The PDK used here is IHP SG13G2 with a modified .lib file: the timing, capacitance and power values were changed, while the .lef, .gds and wire RC files are unchanged. All results below are for the modified .lib, and differ from what the original PDK gives.

<file path="config.mk">
export PLATFORM = ihp-sg13g2
export DESIGN_NAME = query_pourer
export DESIGN_NICKNAME = d
export VERILOG_FILES = /design/src/rtl/query_pourer.sv
export SDC_FILE = /design/constraint.sdc
export NUM_CORES = 1
export LEC_CHECK = 0
export ABC_CLOCK_PERIOD_IN_PS = 2500
export BUFFER_PORTS_ARGS = -buffer_cell sg13g2_buf_4
export CAP_MARGIN = 40
export CORE_ASPECT_RATIO = 1.1
export CORE_UTILIZATION = 50
export CTS_CLUSTER_DIAMETER = 80
export DETAILED_ROUTE_END_ITERATION = 7
export LIB_FILES = /design/modified/sg13g2_stdcell_typ_1p20V_25C.lib
export MAX_ROUTING_LAYER = Metal4
export PLACE_DENSITY = 0.71
export SLEW_MARGIN = 10
export SYNTH_ARGS = -nofsm -noshare
export SYNTH_HDL_FRONTEND = slang
export SYNTH_SLANG_ARGS = --single-unit
</file>
<file path="constraint.sdc">
create_clock -name clk -period 2.5 [get_ports clk]
set_input_delay 0.125 -clock clk [delete_from_list [all_inputs] [get_ports clk]]
set_output_delay 0.125 -clock clk [all_outputs]
set_load 0.01 [all_outputs]
</file>
<file path="src/rtl/query_pourer.sv">
// query_pourer: fetches a packed 2-bit-per-base query from SRAM and pours it
// into the query buffer one base per cycle as {valid, base} symbols, framed
// by pouring_o / pouring_last_o, with backpressure from the buffer full flag.
// Optional feature macro: POURER_COMPLEMENT_EN adds comp_i, which complements
// every emitted base (A<->T, C<->G) for jobs accepted with comp_i=1.
// WORD_BASES must be a power of two.
module query_pourer #(
    parameter int unsigned WORD_BASES = 16,
    parameter int unsigned ADDR_W     = 16,
    parameter int unsigned LEN_W      = 12
) (
    input  logic                    clk,
    input  logic                    rst_n,
`ifdef POURER_COMPLEMENT_EN
    input  logic                    comp_i,
`endif
    input  logic                    start_i,
    input  logic [ADDR_W-1:0]       base_addr_i,
    input  logic [LEN_W-1:0]        len_i,
    output logic                    busy_o,
    output logic                    done_o,
    output logic                    rd_en_o,
    output logic [ADDR_W-1:0]       addr_o,
    input  logic [2*WORD_BASES-1:0] rdata_i,
    input  logic                    full_i,
    input  logic                    update_i,
    output logic [2:0]              q_o,
    output logic                    pouring_o,
    output logic                    pouring_last_o
);

    localparam int unsigned WORD_W = 2 * WORD_BASES;
    localparam int unsigned IDX_W  = $clog2(WORD_BASES);
    localparam int unsigned BIT_W  = $clog2(WORD_W);

    typedef enum logic [1:0] {
        ST_IDLE  = 2'd0,
        ST_FETCH = 2'd1,
        ST_POUR  = 2'd2,
        ST_LAST  = 2'd3
    } state_t;

    state_t             r_state;
    state_t             w_state_d;

    logic [LEN_W-1:0]   r_len;
    logic [LEN_W-1:0]   r_words_left;
    logic [IDX_W-1:0]   r_idx;
    logic [WORD_W-1:0]  r_cur;
    logic [WORD_W-1:0]  r_nxt;
    logic               r_cur_vld;
    logic               r_nxt_vld;
    logic               r_rd_pend;

    logic               w_accept;
    logic               w_push;
    logic               w_pop;
    logic               w_issue;
    logic [2:0]         w_occ;
    logic [LEN_W-1:0]   w_words;
    logic [WORD_W-1:0]  w_l0;
    logic [WORD_W-1:0]  w_l1;
    logic               w_l0v;
    logic               w_l1v;
    logic               w_l2v;
    logic [BIT_W-1:0]   w_bit;
    logic [1:0]         w_base;
    logic [1:0]         w_base_out;

    logic [2:0]         w_q_d;
    logic               w_pour_d;
    logic               w_last_d;
    logic               w_done_d;
    logic               w_busy_d;

    // Word queue view: stored cur/nxt followed by the word arriving from SRAM
    // this cycle; the arrival is bypassed to the head when nothing is stored.
    assign w_l0  = r_cur_vld ? r_cur : rdata_i;
    assign w_l0v = r_cur_vld | r_rd_pend;
    assign w_l1  = r_nxt_vld ? r_nxt : rdata_i;
    assign w_l1v = r_cur_vld & (r_nxt_vld | r_rd_pend);
    assign w_l2v = r_nxt_vld & r_rd_pend;

    assign w_bit  = {r_idx, 1'b0};
    assign w_base = w_l0[w_bit +: 2];

`ifdef POURER_COMPLEMENT_EN
    logic r_comp;

    // Complement select is latched per job at accept
    always_ff @(posedge clk or negedge rst_n) begin
        if (!rst_n) begin
            r_comp <= 1'b0;
        end else if (w_accept) begin
            r_comp <= comp_i;
        end
    end

    assign w_base_out = w_base ^ {2{r_comp}};
`else
    assign w_base_out = w_base;
`endif

    assign w_accept = (r_state == ST_IDLE) & start_i;
    assign w_push   = (r_state == ST_POUR) & w_l0v & (r_len != '0) & (~full_i | update_i);
    assign w_pop    = w_push & (r_idx == IDX_W'(WORD_BASES - 1));
    assign w_words  = LEN_W'(((LEN_W + 1)'(len_i) + (LEN_W + 1)'(WORD_BASES - 1)) >> IDX_W);

    // Words held, arriving and requested, minus the one retired this cycle;
    // a new read only fits when at most one remains.
    assign w_occ   = 3'(r_cur_vld) + 3'(r_nxt_vld) + 3'(r_rd_pend) + 3'(rd_en_o) - 3'(w_pop);
    assign w_issue = ((r_state == ST_FETCH) | (r_state == ST_POUR)) &
                     (r_words_left != '0) & (w_occ < 3'd2);

    // Next state and next registered output values
    always_comb begin
        w_state_d = r_state;
        w_q_d     = 3'b000;
        w_pour_d  = pouring_o;
        w_last_d  = 1'b0;
        w_done_d  = 1'b0;
        w_busy_d  = busy_o;
        case (r_state)
            ST_IDLE: begin
                w_busy_d = 1'b0;
                if (start_i) begin
                    w_busy_d = 1'b1;
                    if (len_i == '0) begin
                        w_state_d = ST_LAST;
                        w_last_d  = 1'b1;
                        w_done_d  = 1'b1;
                    end else begin
                        w_state_d = ST_FETCH;
                    end
                end
            end
            ST_FETCH: begin
                w_state_d = ST_POUR;
            end
            ST_POUR: begin
                if (w_push) begin
                    w_q_d    = {1'b1, w_base_out};
                    w_pour_d = 1'b1;
                end
                if (r_len == '0) begin
                    w_state_d = ST_LAST;
                    w_pour_d  = 1'b0;
                    w_last_d  = 1'b1;
                    w_done_d  = 1'b1;
                end
            end
            ST_LAST: begin
                w_state_d = ST_IDLE;
                w_busy_d  = 1'b0;
            end
            default: begin
                w_state_d = ST_IDLE;
            end
        endcase
    end

    // State and buffer-side output registers
    always_ff @(posedge clk or negedge rst_n) begin
        if (!rst_n) begin
            r_state        <= ST_IDLE;
            q_o            <= 3'b000;
            pouring_o      <= 1'b0;
            pouring_last_o <= 1'b0;
            done_o         <= 1'b0;
            busy_o         <= 1'b0;
        end else begin
            r_state        <= w_state_d;
            q_o            <= w_q_d;
            pouring_o      <= w_pour_d;
            pouring_last_o <= w_last_d;
            done_o         <= w_done_d;
            busy_o         <= w_busy_d;
        end
    end

    // Read sequencing, word queue and base/length counters
    always_ff @(posedge clk or negedge rst_n) begin
        if (!rst_n) begin
            rd_en_o      <= 1'b0;
            addr_o       <= '0;
            r_rd_pend    <= 1'b0;
            r_len        <= '0;
            r_words_left <= '0;
            r_idx        <= '0;
            r_cur        <= '0;
            r_nxt        <= '0;
            r_cur_vld    <= 1'b0;
            r_nxt_vld    <= 1'b0;
        end else begin
            r_rd_pend <= rd_en_o;
            if (w_accept) begin
                r_len        <= len_i;
                r_idx        <= '0;
                r_cur_vld    <= 1'b0;
                r_nxt_vld    <= 1'b0;
                rd_en_o      <= (len_i != '0);
                addr_o       <= base_addr_i;
                r_words_left <= w_words - LEN_W'(len_i != '0);
            end else begin
                rd_en_o <= w_issue;
                if (w_issue) begin
                    addr_o       <= addr_o + ADDR_W'(1);
                    r_words_left <= r_words_left - LEN_W'(1);
                end
                if (w_pop) begin
                    r_cur     <= w_l1;
                    r_cur_vld <= w_l1v;
                    r_nxt     <= rdata_i;
                    r_nxt_vld <= w_l2v;
                end else begin
                    r_cur     <= w_l0;
                    r_cur_vld <= w_l0v;
                    r_nxt     <= w_l1;
                    r_nxt_vld <= w_l1v;
                end
                if (w_push) begin
                    r_len <= r_len - LEN_W'(1);
                    r_idx <= w_pop ? '0 : r_idx + IDX_W'(1);
                end
            end
        end
    end

endmodule

</file>
<file path="ihp-sg13g2_excerpts/config.mk">
# Some lines of ihp-sg13g2/config.mk
# A value set with ?= is a default, which the design's own settings replace.
export DONT_USE_CELLS += \
sg13g2_lgcp_1 \
sg13g2_sighold \
sg13g2_slgcp_1 \
sg13g2_dfrbp_2
export IO_PLACER_V ?= Metal2
export IO_PLACER_H ?= Metal3
export MIN_ROUTING_LAYER    ?= Metal2
export MAX_ROUTING_LAYER    ?= Metal5
</file>
<file path="ihp-sg13g2_excerpts/tech.lef">
# Some lines of ihp-sg13g2/lef/sg13g2_tech.lef
LAYER Metal2
  TYPE ROUTING ;
  DIRECTION VERTICAL ;
  PITCH 0.48 ;
  WIDTH 0.20 ;
END Metal2
LAYER Metal3
  TYPE ROUTING ;
  DIRECTION HORIZONTAL ;
  PITCH 0.42 ;
  WIDTH 0.20 ;
END Metal3
LAYER Metal4
  TYPE ROUTING ;
  DIRECTION VERTICAL ;
  PITCH 0.48 ;
  WIDTH 0.20 ;
END Metal4
LAYER Metal5
  TYPE ROUTING ;
  DIRECTION HORIZONTAL ;
  PITCH 0.42 ;
  WIDTH 0.20 ;
END Metal5
# Some lines of ihp-sg13g2/lef/sg13g2_stdcell.lef
SITE CoreSite
  CLASS CORE ;
  SIZE 0.48 BY 3.78 ;
END CoreSite
</file>
<file path="ihp-sg13g2_excerpts/setRC.tcl">
# Some lines of ihp-sg13g2/setRC.tcl
# kohm/um and pF/um, for estimates until the routed wires are extracted.
set_layer_rc -layer Metal2 -resistance 2.53519E-03 -capacitance 1.69121E-04
set_layer_rc -layer Metal3 -resistance 1.54329E-03 -capacitance 1.82832E-04
set_layer_rc -layer Metal4 -resistance 6.31424E-04 -capacitance 1.66454E-04
set_layer_rc -layer Metal5 -resistance 6.84051E-04 -capacitance 8.57431E-05
set_wire_rc -signal -resistance 2.07259E-03 -capacitance 1.73072E-04
set_wire_rc -clock -resistance 2.48603E-03 -capacitance 1.44812E-04
</file>
<file path="ihp-sg13g2_excerpts/modified/cells.lib">
/* modified .lib: these are not the original PDK's values */
/* Excerpt of the modified library that the flow read. Cells: for some kinds of gate, the type with
   the most total area after synthesis (run 1). It also covers part of the worst setup path after
   layout (run 1). Some of that path's arcs have their delay table, with only the index points near
   the path's slews and loads. Of an arc's conditions, only those that set its delay on the path are
   kept. The other tables are samples, cut to their first index points. Everything else is left out.
   */
/* /design/modified/sg13g2_stdcell_typ_1p20V_25C.lib (modified) */
library (sg13g2_stdcell_typ_1p20V_25C) {
  delay_model : table_lookup;
  capacitive_load_unit (1,pf);
  leakage_power_unit : "1pW";
  time_unit : "1ns";
  voltage_unit : "1V";
  nom_voltage : 1.2;
  power_lut_template (POWER_7x7ds1) {
    variable_1 : input_transition_time;
    variable_2 : total_output_net_capacitance;
  }
  lu_table_template (TIMING_DELAY_7x7ds1) {
    variable_1 : input_net_transition;
    variable_2 : total_output_net_capacitance;
  }
  power_lut_template (passive_POWER_7x1ds1) {
    variable_1 : input_transition_time;
  }
  cell (sg13g2_a22oi_1) {
    area : 10.8486;
    cell_leakage_power : 151.363;
    pin (Y) {
      direction : "output";
      function : "!((A1*A2)+(B1*B2))";
      max_capacitance : 0.3;
      timing () {
        related_pin : "B2";
        timing_sense : negative_unate;
        timing_type : combinational;
        when : "(A1 * !A2)";
        cell_fall (TIMING_DELAY_7x7ds1) {
          index_1 ("0.0966, 0.174");
          index_2 ("0.001, 0.0234, 0.039");
          values ( \
            "0.0347132, 0.098843, 0.136381", \
            "0.0430237, 0.119786, 0.159701" \
          );
        }
      }
    }
    pin (A1) {
      direction : "input";
      capacitance : 0.00350708;
    }
    pin (A2) {
      direction : "input";
      capacitance : 0.00349813;
    }
    pin (B1) {
      direction : "input";
      capacitance : 0.00343279;
    }
    pin (B2) {
      direction : "input";
      capacitance : 0.00340739;
    }
  }
  cell (sg13g2_and2_1) {
    area : 9.072;
    cell_leakage_power : 107.336;
    pin (X) {
      direction : "output";
      function : "(A*B)";
      max_capacitance : 0.3;
      timing () {
        related_pin : "A";
        timing_sense : positive_unate;
        timing_type : combinational;
        cell_rise (TIMING_DELAY_7x7ds1) {
          index_1 ("0.0186, 0.0966, 0.174");
          index_2 ("0.001, 0.0234, 0.039");
          values ( \
            "0.052375, 0.106715, 0.14124", \
            "0.0778049, 0.132914, 0.167379", \
            "0.0944927, 0.150254, 0.184898" \
          );
        }
      }
    }
    pin (A) {
      direction : "input";
      capacitance : 0.00195777;
    }
    pin (B) {
      direction : "input";
      capacitance : 0.00195281;
    }
  }
  cell (sg13g2_buf_1) {
    area : 7.2576;
    pin (X) {
      direction : "output";
      function : "A";
      max_capacitance : 0.3;
      timing () {
        related_pin : "A";
        timing_sense : positive_unate;
        timing_type : combinational;
        cell_rise (TIMING_DELAY_7x7ds1) {
          index_1 ("0.0966, 0.174");
          index_2 ("0.0234, 0.039, 0.0648, 0.108");
          values ( \
            "0.134305, 0.173588, 0.238221, 0.346522", \
            "0.153701, 0.192909, 0.257651, 0.365807" \
          );
        }
      }
    }
    pin (A) {
      direction : "input";
      capacitance : 0.00258026;
    }
  }
  cell (sg13g2_buf_8) {
    area : 23.5872;
    cell_leakage_power : 692.69;
    pin (X) {
      direction : "output";
      function : "A";
      max_capacitance : 2.4;
    }
    pin (A) {
      direction : "input";
      capacitance : 0.00976499;
    }
  }
  cell (sg13g2_dfrbpq_1) {
    area : 48.9888;
    cell_leakage_power : 760.669;
    pin (Q) {
      direction : "output";
      function : "IQ";
      max_capacitance : 0.3;
      timing () {
        related_pin : "CLK";
        timing_sense : non_unate;
        timing_type : rising_edge;
        cell_rise (TIMING_DELAY_7x7ds1) {
          index_1 ("0.0186, 0.0966, 0.174");
          index_2 ("0.0234, 0.039, 0.0648");
          values ( \
            "0.170598, 0.203951, 0.259291", \
            "0.199971, 0.233413, 0.288477", \
            "0.219643, 0.253077, 0.308132" \
          );
        }
      }
    }
    pin (CLK) {
      direction : "input";
      capacitance : 0.00229883;
      internal_power () {
        rise_power (passive_POWER_7x1ds1) {
          index_1 ("0.0186, 0.0966, 0.174");
          values ( \
            "0.00618621, 0.00596988, 0.00598466" \
          );
        }
      }
    }
    pin (D) {
      direction : "input";
      capacitance : 0.00117828;
    }
    pin (RESET_B) {
      direction : "input";
      capacitance : 0.00422193;
    }
    ff (IQ,IQN) {
      clear : "RESET_B'";
      clocked_on : "CLK";
      next_state : "D";
    }
  }
  cell (sg13g2_inv_1) {
    area : 5.4432;
    cell_leakage_power : 85.6844;
    pin (Y) {
      direction : "output";
      function : "!(A)";
      max_capacitance : 0.3;
      timing () {
        related_pin : "A";
        timing_sense : negative_unate;
        timing_type : combinational;
        cell_rise (TIMING_DELAY_7x7ds1) {
          index_1 ("0.0186, 0.0966, 0.174");
          index_2 ("0.001, 0.0234");
          values ( \
            "0.0108993, 0.0449954", \
            "0.0211117, 0.0675109", \
            "0.0262134, 0.0853459" \
          );
        }
      }
    }
    pin (A) {
      direction : "input";
      capacitance : 0.00309685;
    }
  }
  cell (sg13g2_mux2_1) {
    area : 18.144;
    cell_leakage_power : 258.656;
    pin (X) {
      direction : "output";
      function : "(!S*A0)+(S*A1)";
      max_capacitance : 0.3;
      timing () {
        related_pin : "A0";
        timing_sense : positive_unate;
        timing_type : combinational;
        cell_rise (TIMING_DELAY_7x7ds1) {
          index_1 ("0.0186, 0.0966, 0.174");
          index_2 ("0.001, 0.0234");
          values ( \
            "0.0505456, 0.0957274", \
            "0.0732667, 0.118661", \
            "0.0887282, 0.134694" \
          );
        }
      }
      internal_power () {
        related_pin : "S";
        rise_power (POWER_7x7ds1) {
          index_1 ("0.0186, 0.0966");
          index_2 ("0.001, 0.0234, 0.039");
          values ( \
            "0.00517376, 0.0053907, 0.00540638", \
            "0.0051217, 0.00532764, 0.00536092" \
          );
        }
      }
    }
    pin (A0) {
      direction : "input";
      capacitance : 0.00244688;
    }
    pin (A1) {
      direction : "input";
      capacitance : 0.00253846;
    }
    pin (S) {
      direction : "input";
      capacitance : 0.00444427;
    }
  }
  cell (sg13g2_nand2_1) {
    area : 7.2576;
    cell_leakage_power : 113.744;
    pin (Y) {
      direction : "output";
      function : "!(A*B)";
      max_capacitance : 0.3;
      internal_power () {
        related_pin : "B";
        rise_power (POWER_7x7ds1) {
          index_1 ("0.0186, 0.0966, 0.174");
          index_2 ("0.001, 0.0234, 0.039");
          values ( \
            "0.00164961, 0.00177438, 0.00175351", \
            "0.0015206, 0.00165926, 0.00166365", \
            "0.00161898, 0.00160711, 0.00163849" \
          );
        }
      }
    }
    pin (A) {
      direction : "input";
      capacitance : 0.00277049;
    }
    pin (B) {
      direction : "input";
      capacitance : 0.002859;
    }
  }
  cell (sg13g2_nand3_1) {
    area : 9.072;
    pin (Y) {
      direction : "output";
      function : "!(A*B*C)";
      max_capacitance : 0.3;
      timing () {
        related_pin : "C";
        timing_sense : negative_unate;
        timing_type : combinational;
        cell_fall (TIMING_DELAY_7x7ds1) {
          index_1 ("0.0186, 0.0966");
          index_2 ("0.001, 0.0234");
          values ( \
            "0.0291471, 0.0981816", \
            "0.0422754, 0.114119" \
          );
        }
      }
    }
    pin (A) {
      direction : "input";
      capacitance : 0.00276458;
    }
    pin (B) {
      direction : "input";
      capacitance : 0.00288911;
    }
    pin (C) {
      direction : "input";
      capacitance : 0.00286;
    }
  }
  cell (sg13g2_nor2_1) {
    area : 7.2576;
    cell_leakage_power : 102.825;
    pin (Y) {
      direction : "output";
      function : "!(A+B)";
      max_capacitance : 0.3;
    }
    pin (A) {
      direction : "input";
      capacitance : 0.00237173;
    }
    pin (B) {
      direction : "input";
      capacitance : 0.00227687;
    }
  }
  cell (sg13g2_nor3_1) {
    area : 9.072;
    pin (Y) {
      direction : "output";
      function : "!(A+B+C)";
      max_capacitance : 0.3;
      timing () {
        related_pin : "A";
        timing_sense : negative_unate;
        timing_type : combinational;
        cell_rise (TIMING_DELAY_7x7ds1) {
          index_1 ("0.0186, 0.0966, 0.174");
          index_2 ("0.001, 0.0234, 0.039");
          values ( \
            "0.0399186, 0.143313, 0.214314", \
            "0.0532168, 0.157552, 0.228775", \
            "0.0612929, 0.168835, 0.24017" \
          );
        }
      }
    }
    pin (A) {
      direction : "input";
      capacitance : 0.00234856;
    }
    pin (B) {
      direction : "input";
      capacitance : 0.00235736;
    }
    pin (C) {
      direction : "input";
      capacitance : 0.00226103;
    }
  }
  cell (sg13g2_o21ai_1) {
    area : 9.072;
    cell_leakage_power : 144.37;
    pin (Y) {
      direction : "output";
      function : "!((A1+A2)*B1)";
      max_capacitance : 0.3;
      timing () {
        related_pin : "A2";
        timing_sense : negative_unate;
        timing_type : combinational;
        cell_rise (TIMING_DELAY_7x7ds1) {
          index_1 ("0.0186, 0.0966");
          index_2 ("0.001, 0.0234");
          values ( \
            "0.0491264, 0.181746", \
            "0.0738338, 0.211673" \
          );
        }
      }
    }
    pin (A1) {
      direction : "input";
      capacitance : 0.00380985;
    }
    pin (A2) {
      direction : "input";
      capacitance : 0.00377488;
    }
    pin (B1) {
      direction : "input";
      capacitance : 0.00362688;
    }
  }
  cell (sg13g2_or2_1) {
    area : 9.072;
    pin (X) {
      direction : "output";
      function : "(A+B)";
      max_capacitance : 0.3;
      timing () {
        related_pin : "A";
        timing_sense : positive_unate;
        timing_type : combinational;
        cell_rise (TIMING_DELAY_7x7ds1) {
          index_1 ("0.0966, 0.174");
          index_2 ("0.001, 0.0234");
          values ( \
            "0.0729537, 0.124822", \
            "0.0916477, 0.144194" \
          );
        }
      }
    }
    pin (A) {
      direction : "input";
      capacitance : 0.00237;
    }
    pin (B) {
      direction : "input";
      capacitance : 0.00220524;
    }
  }
  cell (sg13g2_or4_1) {
    area : 14.5152;
    cell_leakage_power : 187.405;
    pin (X) {
      direction : "output";
      function : "(A+B+C+D)";
      max_capacitance : 0.3;
    }
    pin (A) {
      direction : "input";
      capacitance : 0.00248434;
    }
    pin (B) {
      direction : "input";
      capacitance : 0.00239726;
    }
    pin (C) {
      direction : "input";
      capacitance : 0.00236581;
    }
    pin (D) {
      direction : "input";
      capacitance : 0.002287;
    }
  }
  cell (sg13g2_xnor2_1) {
    area : 14.5152;
    cell_leakage_power : 282.412;
    pin (Y) {
      direction : "output";
      function : "!(A^B)";
      max_capacitance : 0.3;
      timing () {
        related_pin : "A";
        timing_sense : non_unate;
        timing_type : combinational;
        cell_rise (TIMING_DELAY_7x7ds1) {
          index_1 ("0.0186, 0.0966, 0.174");
          index_2 ("0.001, 0.0234");
          values ( \
            "0.0397092, 0.136083", \
            "0.0598146, 0.159566", \
            "0.0723045, 0.179848" \
          );
        }
      }
    }
    pin (A) {
      direction : "input";
      capacitance : 0.00505961;
    }
    pin (B) {
      direction : "input";
      capacitance : 0.00457948;
    }
  }
}
</file>
The following results are with the modified .lib, not the original.
The excerpt's cells in the synthesized netlist (run 1)
{"cell": "dfrbpq_1", "count": 120, "total_area_um2": 5878.7}
{"cell": "mux2_1", "count": 68, "total_area_um2": 1233.8}
{"cell": "nand2_1", "count": 74, "total_area_um2": 537.1}
{"cell": "o21ai_1", "count": 59, "total_area_um2": 535.2}
{"cell": "a22oi_1", "count": 36, "total_area_um2": 390.5}
{"cell": "buf_8", "count": 11, "total_area_um2": 259.5}
{"cell": "nand3_1", "count": 26, "total_area_um2": 235.9}
{"cell": "buf_1", "count": 27, "total_area_um2": 196.0}
{"cell": "nor2_1", "count": 27, "total_area_um2": 196.0}
{"cell": "nor3_1", "count": 21, "total_area_um2": 190.5}
{"cell": "xnor2_1", "count": 12, "total_area_um2": 174.2}
{"cell": "and2_1", "count": 19, "total_area_um2": 172.4}
{"cell": "or4_1", "count": 9, "total_area_um2": 130.6}
{"cell": "inv_1", "count": 18, "total_area_um2": 98.0}
{"cell": "or2_1", "count": 5, "total_area_um2": 45.4}
{"cell": "other types (24)", "count": 165, "total_area_um2": 2436.7}
{"cell": "all cells", "count": 697, "total_area_um2": 12710.3}

Cell delays on the worst setup path of the routed design (run 1)
Extracted parasitics: loads include the wires, and delays are computed at the effective capacitance, not at the whole load.
{"block": "layout_path_start", "kind": "reg2reg", "launch_clock_arrival_ns": 0.3362}
{"cell": "dfrbpq_1", "pins": "CLK -> Q", "edge_in_out": "rise -> rise", "wire_delay_in_ns": 0.0000, "input_transition_ns": 0.0207, "load_cap_pF": 0.0446, "arc_delay_ns": 0.2160, "t_out_ns": 0.5523}
{"cell": "or2_1", "pins": "A -> X", "edge_in_out": "rise -> rise", "wire_delay_in_ns": 0.0003, "input_transition_ns": 0.1429, "load_cap_pF": 0.0076, "arc_delay_ns": 0.0995, "t_out_ns": 0.6521}
{"cell": "nand3_1", "pins": "C -> Y", "edge_in_out": "rise -> fall", "wire_delay_in_ns": 0.0000, "input_transition_ns": 0.0338, "load_cap_pF": 0.0212, "arc_delay_ns": 0.0941, "t_out_ns": 0.7462}
{"cell": "nor3_1", "pins": "A -> Y", "edge_in_out": "fall -> rise", "wire_delay_in_ns": 0.0002, "input_transition_ns": 0.0979, "load_cap_pF": 0.0147, "arc_delay_ns": 0.1171, "t_out_ns": 0.8635}
{"cell": "buf_1", "pins": "A -> X", "edge_in_out": "rise -> rise", "wire_delay_in_ns": 0.0002, "input_transition_ns": 0.1121, "load_cap_pF": 0.0399, "arc_delay_ns": 0.1794, "t_out_ns": 1.0431}
{"cell": "buf_1", "pins": "A -> X", "edge_in_out": "rise -> rise", "wire_delay_in_ns": 0.0004, "input_transition_ns": 0.1511, "load_cap_pF": 0.0281, "arc_delay_ns": 0.1595, "t_out_ns": 1.2030}
{"cell": "buf_1", "pins": "A -> X", "edge_in_out": "rise -> rise", "wire_delay_in_ns": 0.0004, "input_transition_ns": 0.1089, "load_cap_pF": 0.0260, "arc_delay_ns": 0.1438, "t_out_ns": 1.3472}
{"cell": "buf_1", "pins": "A -> X", "edge_in_out": "rise -> rise", "wire_delay_in_ns": 0.0002, "input_transition_ns": 0.1010, "load_cap_pF": 0.0377, "arc_delay_ns": 0.1711, "t_out_ns": 1.5185}
{"cell": "buf_1", "pins": "A -> X", "edge_in_out": "rise -> rise", "wire_delay_in_ns": 0.0007, "input_transition_ns": 0.1433, "load_cap_pF": 0.0416, "arc_delay_ns": 0.1916, "t_out_ns": 1.7108}
{"cell": "a22oi_1", "pins": "B2 -> Y", "edge_in_out": "rise -> fall", "wire_delay_in_ns": 0.0002, "input_transition_ns": 0.1574, "load_cap_pF": 0.0066, "arc_delay_ns": 0.0597, "t_out_ns": 1.7707}
{"cell": "o21ai_1", "pins": "A2 -> Y", "edge_in_out": "fall -> rise", "wire_delay_in_ns": 0.0001, "input_transition_ns": 0.0502, "load_cap_pF": 0.0050, "arc_delay_ns": 0.0829, "t_out_ns": 1.8538}
{"block": "layout_path_end", "arrival_time_ns": 1.8538, "required_ns": 2.7370, "slack_ns": 0.8832}

The following results are with the modified .lib, not the original.
==> results of run 1 <==
## path summary, 6_finish.rpt
path	startpoint	end	slack (ns)	cells after the start
worst min register to register	r_cur[5]	r_cur[5]	0.20	2
worst max register to register	r_cur_vld	r_cur[7]	0.88	10
min in group asynchronous	rst_n	r_nxt[23]	0.29	2
max in group asynchronous	rst_n	addr_o[10]	1.39	6
worst min-delay path	full_i	q_o[1]	0.07	5
worst max-delay path	r_cur_vld	r_cur[7]	0.88	10
## report_power, final
part / switching [W] / internal (W) / total, W
Clock: 0.000781 / 0.00166 / 0.00244
Sequential: 0.000377 / 0.00210 / 0.00248
Combinational: 0.00132 / 0.00105 / 0.00237
Total: 0.00248 / 0.00481 / 0.00729
## what timing repair did
action,4_1_cts,5_1_grt
endpoints found under the hold margin,106,0
gates resized for setup,0,0
endpoints found under the setup margin,0,0
hold buffers,62,0
## metrics by stage
step,util (%),hold WS [ns],worst slack (ns)
finish,66.3,0.0685,0.883
global route,66.3,0.0767,0.764
CTS,66.3,0.0561,0.910
detailed placement,55.9,0.198,0.939
global placement,55.9,0.195,1.01
floorplan,-,0.185,1.54
## state kept, by name, summed over array words and instances, names as in the netlist, 2 cells and up
| register | cells |
|---|---|
| r_words_left | 12 |
| q_o | 3 |
| r_cur | 32 |
| r_state | 2 |
| r_len | 12 |
| r_idx | 4 |
| addr_o | 16 |
| r_nxt | 32 |
## metal layers
layer,share of wire (%),global-route usage [%]
Metal3,41,13.1
Metal4,4.7,0.216
Metal5,0,-
Metal2,54,23.2
## area by class of cell
cell class                      instances  area (um^2)
Inverter                               19          109
Timing Repair Buffer                  222         2810
Clock buffer                           57         1560
Fill cell                            1100         8300
Sequential cell                       120         5880
Multi-Input combinational cell        499         5990
## cells in the final DEF, fill, tap and decap left out, drive strengths merged, types with 21 or more instances in the layout
master / Yosys / final
nor3: 21 / 21
a22oi: 36 / 36
mux2: 68 / 68
nand2: 76 / 76
buf: 57 / 217
dlygate4sd3: 0 / 62
nand3: 26 / 26
nor2: 28 / 28
o21ai: 59 / 59
a21oi: 21 / 21
dfrbpq: 120 / 120
## worst register-to-register path: cells and delay by family (launching register included)
kind / cells / stage delay (ns)
AOI/OAI and AO/OA: 2 / 0.14
DFF: 1 / 0.22
buffers and inverters: 5 / 0.84
and+or+nand+nor: 3 / 0.31
## logic make-up after synthesis
kind of cell,synth area share (%)
AOI/OAI and AO/OA,10.4
and+or+nand+nor,19.6
xor gates and xnor gates,1.83
muxes,15.4
buffers and inverters,6.61
DFF,46.3
==> out/qor.txt, run 1 <==
Worst EP arrival = 1.85 ns
1st-pass router iterations = 4
Port Buffers = 88
Final setup viols = 0
HPWL after DPL = 18200 um
Cell Pwr Density = 446 mW/mm^2
Initial Utilization = 51.6%
post-synthesis cell count = 697
worst stage delay on the critical path = 0.22 ns
Clk pin slew, worst setup/hold paths = 0.02 ns
violated checks = max-fanout violations
Post-CTS Setup Bufs = 0
# rows = 43
RSZ-0062 raised after global routing = false
predominant post-synthesis flop cell = dfrbpq_1
vias in the first global route = 6173
Layout Skew = 0.00477 ns
via count = 6093
Die ar. = 0.0378 mm^2
antenna violations before repair = 0
vias per inst = 6.64
Power Total = 0.00729 W
Num CTS Buffers = 49
Nets = 976
Max Slew Vio Count = 0
buffer and inverter count on the worst path = 5
Die H = 202 um
GRT Util Overall = 12.2%
Lkg Pwr = 614 nW
Min-Delay Path Class = input port to register
Clock Latency Late Sink = 0.34 ns
Routed wire per std cell = 27.2 um
area grow syn2layout = 28.7%
Final Hold Viols = 0
cell chain of the critical path = or2_1 -> nand3_1 -> nor3_1 -> buf_1 -> buf_1 -> buf_1 -> buf_1 -> buf_1 -> a22oi_1 -> o21ai_1
synthesis-stage register bit count = 120
Routed WL = 25000 um
maximum net fanout on the critical path = 8
Final Cycle Share = 64.7%
routed wl Metal4 = 1180 um
most common library cells after synthesis = dfrbpq_1 (120), nand2_1 (74), mux2_1 (68)
sum of negative setup slack = 0 ns
Core ar. = 0.0247 mm^2
crit path capture type = register
Yosys cell types = 39
drt drc = 0
most frequent cell after synthesis = dfrbpq_1
Cell Area, Synth = 0.0127 mm^2
fin crit period = 1.62 ns
cell count after placement = 798
largest net degree at the start of global routing = 17
Critical Path RT = 2.74 ns
clock sink total = 120
synth top area cells = dfrbpq_1 (46%), mux2_1 (9.7%), mux4_1 (5.7%)
antenna cells = 0
Max Cap Violations = 0
share of cells above drive strength 1 = 16.1%
grt ovf = 0
Worst-Margin Slew = 0.345 ns
Metal3 wire length = 10300 um
Slew headroom = 86.2%
max-fanout violation count = 1
Die X = 187 um
Area after DPL = 0.0138 mm^2
routed length on Metal2 = 13500 um
global-route wire length before repair = 40500 um
area leader, netlist = dfrbpq_1
non-filler cells, final = 917
# IOs = 89
CTS tree = built
part of the Yosys area used for sequential elements = 46.3%
initial drt markers = 398
Net Count, Synth = 762
final instance area = 0.0164 mm^2
H-tree depth = 5
Final ANT Viol Nets = 0
status = finished, violations left
FMAX = 619 MHz
tapcell count = 0
Crit path max-delay family = buffers and inverters
CP dominant cell by count = buf_1
Mapped Avg Cell Area = 18.2 um^2
Longest Clk Path Bufs = 3
Max VDD drop = 9740 uV
proportion of netlist area held by the largest area contributor = 46.3%
CP Launch Type = register
Crit-path slowest cell = dfrbpq_1
yosys warns = 1
critical path class = register to register
Root Buffer = buf_8
GP Congestion = 0.589
No activity file was read; power rests on OpenSTA's default activity.
==> run 2: changes to the inputs <==
Settings changed: ABC_CLOCK_PERIOD_IN_PS 2500 to 1350, PLACE_DENSITY 0.71 to 0.74.
Clock period 2.5 ns to 1.35 ns, I/O delays scaled along.
The following results are with the modified .lib, not the original.
==> out/qor.txt, run 2 (synthesis results as in run 1) <==
Longest Clk Path Bufs = 3 (unchanged)
critical path class = register to register
Final Hold Viols = 0 (unchanged)
Routed WL = 25700 um (+2.9%)
CP Launch Type = register
# rows = 43 (unchanged)
Layout Skew = 0.00748 ns (+0.00271 ns)
Clock Latency Late Sink = 0.34 ns (about the same)
Top Registers = r_cur (32), r_nxt (32), addr_o (16)
initial drt markers = 444 (+12%)
sum of negative setup slack = 0 ns (unchanged)
FMAX = 830 MHz (+34%)
violated checks = max-fanout violations
Final Cycle Share = 89.3% (+25 points)
# IOs = 89 (unchanged)
Min-Delay Path Class = input port to register
Power Total = 0.0136 W (+86%)
cell chain of the critical path = buf_1 -> nand4_1 -> nor3_1 -> buf_1 -> buf_1 -> a22oi_1 -> o21ai_1
fin crit period = 1.20 ns (-0.412 ns)
maximum net fanout on the critical path = 8 (unchanged)
Max Slew Vio Count = 0 (unchanged)
CP dominant cell by count = buf_1
clock sink total = 120 (unchanged)
Slew headroom = 86.4% (+0.13 points)
via count = 6042 (-0.84%)
1st-pass router iterations = 5 (+1)
non-filler cells, final = 932 (+1.6%)
FF-to-FF setup slack = 0.15 ns (-0.74 ns)
RSZ-0062 raised after global routing = false
GP Congestion = 0.588 (-0.22%)
Clk pin slew, worst setup/hold paths = 0.02 ns (about the same)
cell count after placement = 813 (+1.9%)
Nets = 991 (+1.5%)
highest-count cells in the layout ignoring fill and taps = dfrbpq_1 (120), buf_1 (94), buf_4 (89)
grt ovf = 0 (unchanged)
vias per inst = 6.48 (-2.4%)
HPWL after DPL = 19200 um (+5.2%)
H-tree depth = 5 (unchanged)
worst stage delay on the critical path = 0.21 ns (about the same)
Core ar. = 0.0247 mm^2 (unchanged)
Die X = 187 um (unchanged)
Root Buffer = buf_8
max-fanout violation count = 1 (unchanged)
Worst-Margin Slew = 0.342 ns (-0.00324 ns)
status = finished, violations left
Die ar. = 0.0378 mm^2 (unchanged)
largest net degree at the start of global routing = 17 (unchanged)
Post-CTS Setup Bufs = 0 (unchanged)
Worst EP arrival = 1.44 ns (-0.41 ns)
commonest non-fill, non-tap cell in the layout = dfrbpq_1
GRT Util Overall = 12.6% (+0.36 points)
Initial Utilization = 51.6% (unchanged)
share of cells above drive strength 1 = 15.9% (-0.26 points)
drt drc = 0 (unchanged)
global-route wire length before repair = 41300 um (+2.0%)
antenna cells = 0 (unchanged)
Die H = 202 um (unchanged)
CTS tree = built
Max VDD drop = 15900 uV (+64%)
Crit-path slowest cell = buf_1
Max Cap Violations = 0 (unchanged)
Critical Path RT = 1.59 ns (-1.15 ns)
antenna violations before repair = 0 (unchanged)
Final ANT Viol Nets = 0 (unchanged)
crit path capture type = register
tapcell count = 0 (unchanged)
Cell Pwr Density = 825 mW/mm^2 (+85%)
Port Buffers = 88 (unchanged)
Routed wire per std cell = 27.6 um (+1.2%)
area grow syn2layout = 29.6%
vias in the first global route = 6225 (+0.84%)
Num CTS Buffers = 49 (unchanged)
Lkg Pwr = 601 nW (-2.2%)
Final setup viols = 0 (unchanged)
Fill cells = 1143 (+3.9%)
CTS resizes = 0 (unchanged)
## run 2: changes by cell type in the layout (fill, tap and decap cells not counted)
cell   delta
buf_4     +1
buf_1    +15
buf_2     -1
## run 2: cell type report
type	instances	area [um^2]	share of cell area, %
sequential	120	5880	35.7
clock buffer	57	1560	9.48
multi-input combinational	499	5990	36.4
inverter	19	109	0.661
timing repair buffer	237	2930	17.8
## run 2: layer usage
| metal | track usage (%) | vias up | routed length [um] |
|---|---|---|---|
| Metal5 | - | - | 0 |
| Metal4 | 0.398 | 0 | 989 |
| Metal3 | 13.0 | 163 | 10200 |
| Metal2 | 24.3 | 2761 | 14500 |
| Metal1 | - | 3118 | - |
## run 2: worst paths after layout
path,depth (start not counted),to,start
setup / recovery,7,r_cur[23],r_idx[1]
hold / removal,5,q_o[0],full_i
setup reg to reg,7,r_cur[23],r_idx[1]
hold reg to reg,2,r_cur[18],r_cur[18]
max in group asynchronous,4,r_nxt[16],rst_n
min in group asynchronous,2,r_cur[19],rst_n
## run 2: repair_timing
action / CTS / global route
endpoints found under the hold margin: 105 / 0
hold buffers: 62 / 0
endpoints found under the setup margin: 0 / 0
## run 2: worst max-delay path, delay by kind of cell, from the launching register on
| family | cells | cell delay [ns] |
|---|---|---|
| DFF | 1 | 0.13 |
| buffers and inverters | 3 | 0.60 |
| and+or+nand+nor | 2 | 0.24 |
| AOI/OAI and AO/OA | 2 | 0.13 |
## run 2: stage by stage
step	hold WS [ns]	util, %	cell area (um^2)	worst slack, ns
floorplan	0.129	-	12700	0.385
global placement	0.187	56.4	13900	0.216
CTS	0.00528	66.8	16500	0.136
detailed placement	0.189	56.4	13900	0.136
finish	0.0118	66.8	16500	0.145
global route	0.00890	66.8	16500	0.0229
## run 2: report_power, final
| group | switching [W] | internal, W |
|---|---|---|
| Combinational | 0.00254 | 0.00199 |
| Clock | 0.00141 | 0.00307 |
| Sequential | 0.000685 | 0.00389 |
==> run 3: changes to the inputs <==
Settings changed: ABC_AREA set to 1, HOLD_SLACK_MARGIN set to 0.05.
The following results are with the modified .lib, not the original.
==> out/qor.txt, run 3 <==
final core utilization = 66.6% (-0.19 points)
hold_sp = rd_en_o
predominant post-synthesis flop cell = dfrbpq_1
critical path class = input port to register
FF-to-FF setup slack = 0.14 ns (about the same)
Max VDD drop = 27100 uV (+70%)
Fill cells = 1333 (+17%)
Slew headroom = 91.9% (+5.6 points)
share of cells above drive strength 1 = 11.9% (-4.0 points)
sum of negative setup slack = 0 ns (unchanged)
violated checks = max-fanout violations
Layout Skew = 0.00655 ns (-0.000924 ns)
Max Cap Violations = 0 (unchanged)
Nets = 1366 (+38%)
yosys warns = 1 (unchanged)
synthesis-stage register bit count = 120 (unchanged)
Min-Delay Path Class = register to register
initial drt markers = 446 (+0.45%)
via count = 7598 (+26%)
area grow syn2layout = 30.7%
Yosys cell types = 26 (-33%)
# rows = 45 (+4.7%)
Num CTS Buffers = 49 (unchanged)
Die X = 192 um (+2.7%)
Cell Pwr Density = 848 mW/mm^2 (+2.9%)
Lkg Pwr = 643 nW (+7.1%)
Core ar. = 0.0266 mm^2 (+8.0%)
worst reg2reg path depth = 11 (+4)
Worst EP arrival = 1.53 ns (+0.09 ns)
GRT Util Overall = 13.7% (+1.1 points)
Die ar. = 0.0399 mm^2 (+5.5%)
Die H = 208 um (+2.7%)
Cell Area, Synth = 0.0136 mm^2 (+6.7%)
register area = 0.00588 mm^2 (unchanged)
Max Slew Vio Count = 0 (unchanged)
Clock Latency Late Sink = 0.35 ns (about the same)
Critical Path RT = 1.59 ns (about the same)
Worst-Margin Slew = 0.202 ns (-0.140 ns)
Root Buffer = buf_8
tapcell count = 0 (unchanged)
vias per inst = 5.81 (-10%)
Endpoint, Worst Hold = r_rd_pend
Clk pin slew, worst setup/hold paths = 0.02 ns (about the same)
antenna cells = 0 (unchanged)
max-fanout violation count = 1 (unchanged)
status = finished, violations left
vias in the first global route = 7604 (+22%)
switch share = 38.9% (+4.8 points)
CP Launch Type = input port
Initial Utilization = 51.0% (-0.61 points)
1st-pass router iterations = 4 (-1)
Final Hold Viols = 0 (unchanged)
Multi-input gate area = 0.00638 mm^2 (+6.4%)
Hold Path Depth = 0 (-5)
Seq pwr share = 31.1% (-2.6 points)
Clock power frac = 29.9% (-3.1 points)
grt ovf = 0 (unchanged)
drt drc = 0 (unchanged)
Routed WL = 28500 um (+11%)
cell count after placement = 1183 (+46%)
global-route wire length before repair = 46700 um (+13%)
synth top area cells = dfrbpq_1 (43%), o21ai_1 (8.9%), nand2_1 (8.6%)
proportion of netlist area held by the largest area contributor = 43.3% (-2.9 points)
area leader, netlist = dfrbpq_1
antenna violations before repair = 0 (unchanged)
largest net degree at the start of global routing = 17 (unchanged)
HPWL after DPL = 21500 um (+12%)
Longest Clk Path Bufs = 3 (unchanged)
Net Count, Synth = 1114 (+46%)
part of the Yosys area used for sequential elements = 43.3% (-2.9 points)
r2r endpoint = r_nxt[16]
# IOs = 89 (unchanged)
internal power = 0.00919 W (+2.7%)
H-tree depth = 5 (unchanged)
commonest non-fill, non-tap cell in the layout = nand2_1
maximum net fanout on the critical path = 7 (-1)
most frequent cell after synthesis = nand2_1
RSZ-0062 raised after global routing = false
non-filler cells, final = 1307 (+40%)
reg2reg start = r_len[0]
Combinational Power Share = 39.1% (+5.8 points)
post-synthesis cell count = 1049 (+51%)
hold slack final = 0.182 ns (+0.170 ns)
Final Cycle Share = 95.4% (+6.1 points)
Top Registers = r_cur (32), r_nxt (32), addr_o (16)
Port Buffers = 88 (unchanged)
CTS tree = built
clock sink total = 120 (unchanged)
Sw Pwr = 0.00586 W (+26%)
Final setup viols = 0 (unchanged)
Routed wire per std cell = 21.8 um (-21%)
Final ANT Viol Nets = 0 (unchanged)
GP Congestion = 0.692 (+18%)
fin crit period = 1.29 ns (+0.0830 ns)
highest-count cells in the layout ignoring fill and taps = nand2_1 (161), o21ai_1 (133), inv_1 (126)
FMAX = 776 MHz (-6.4%)
Mapped Avg Cell Area = 12.9 um^2 (-29%)
crit path capture type = register
most common library cells after synthesis = nand2_1 (161), o21ai_1 (133), inv_1 (126)
## run 3: cell count changes after synthesis, moves of 19 or more
cell,previous run,this run
mux2_1,68,0
buf_1,27,55
nand2b_1,15,43
mux4_1,19,0
a22oi_1,36,5
a21oi_1,20,114
and2_1,19,0
o21ai_1,59,133
nand2_1,74,161
inv_1,18,126
nor2_1,27,104
nand3_1,26,96
## run 3: power by group through the flow
stage	combinational (W)	sequential [W]	clock (W)
2_1_floorplan	0.00408	0.00453	0
3_3_place_gp	0.00551	0.00465	0
3_5_place_dp	0.00569	0.00468	0
4_1_cts	0.00584	0.00468	0.00453
5_1_grt	0.00674	0.00480	0.00470
6_report	0.00588	0.00467	0.00449
## run 3: per-layer routing
layer	up-vias	wire length, um	GRT usage, %
Metal1	4017	-	-
Metal2	3383	15500	26.2
Metal3	198	11700	14.2
Metal4	0	1400	0.450
Metal5	-	0	-
## run 3: critical path: stages
cell	delay [ns]
dlygate4sd3_1	0.31
buf_4	0.07
nor2b_1	0.02
dlygate4sd3_1	0.34
nor4_2	0.09
nand3_1	0.10
buf_1	0.09
buf_1	0.14
buf_1	0.16
a21oi_1	0.06
o21ai_1	0.05
o21ai_1	0.04
## run 3: kinds of logic after synthesis
logic type	share of synthesized area [%]
AOI/OAI and AO/OA	17.3
xor gates and xnor gates	2.78
buffers and inverters	9.66
DFF	43.3
and+or+nand+nor	26.9
## run 3: what timing repair did
item | in CTS | in global routing
setup buffers | 0 | 2
gates resized for setup | 0 | 5
hold buffers | 65 | 0
endpoints found under the setup margin | 0 | 29
hold endpoints to repair | 118 | 0
## run 3: final cells by class
class / instances / area share (%)
Clock buffer: 57 / 8.81
Inverter: 126 / 3.87
Multi-Input combinational cell: 732 / 36.0
Sequential cell: 120 / 33.2
Timing Repair Buffer: 272 / 18.2
## run 3: stage by stage
step	instance area [um^2]	setup WS (ns)	power, W
2_1_floorplan	13600	0.334	0.00861
3_5_place_dp	15100	0.195	0.0104
5_1_grt	17700	0.00444	0.0162
3_3_place_gp	15100	0.249	0.0102
4_1_cts	17700	0.0275	0.0150
6_report	17700	0.0621	0.0150
## run 3: worst max path at each step
stage | startpoint | end | slack, ns
finish | update_i | r_nxt[16] | 0.06
global route | update_i | r_nxt[16] | 0.004
CTS | update_i | r_words_left[5] | 0.03
detailed placement | r_len[0] | r_words_left[5] | 0.20
global placement | r_len[0] | r_len[3] | 0.25
floorplan | r_len[0] | addr_o[10] | 0.33
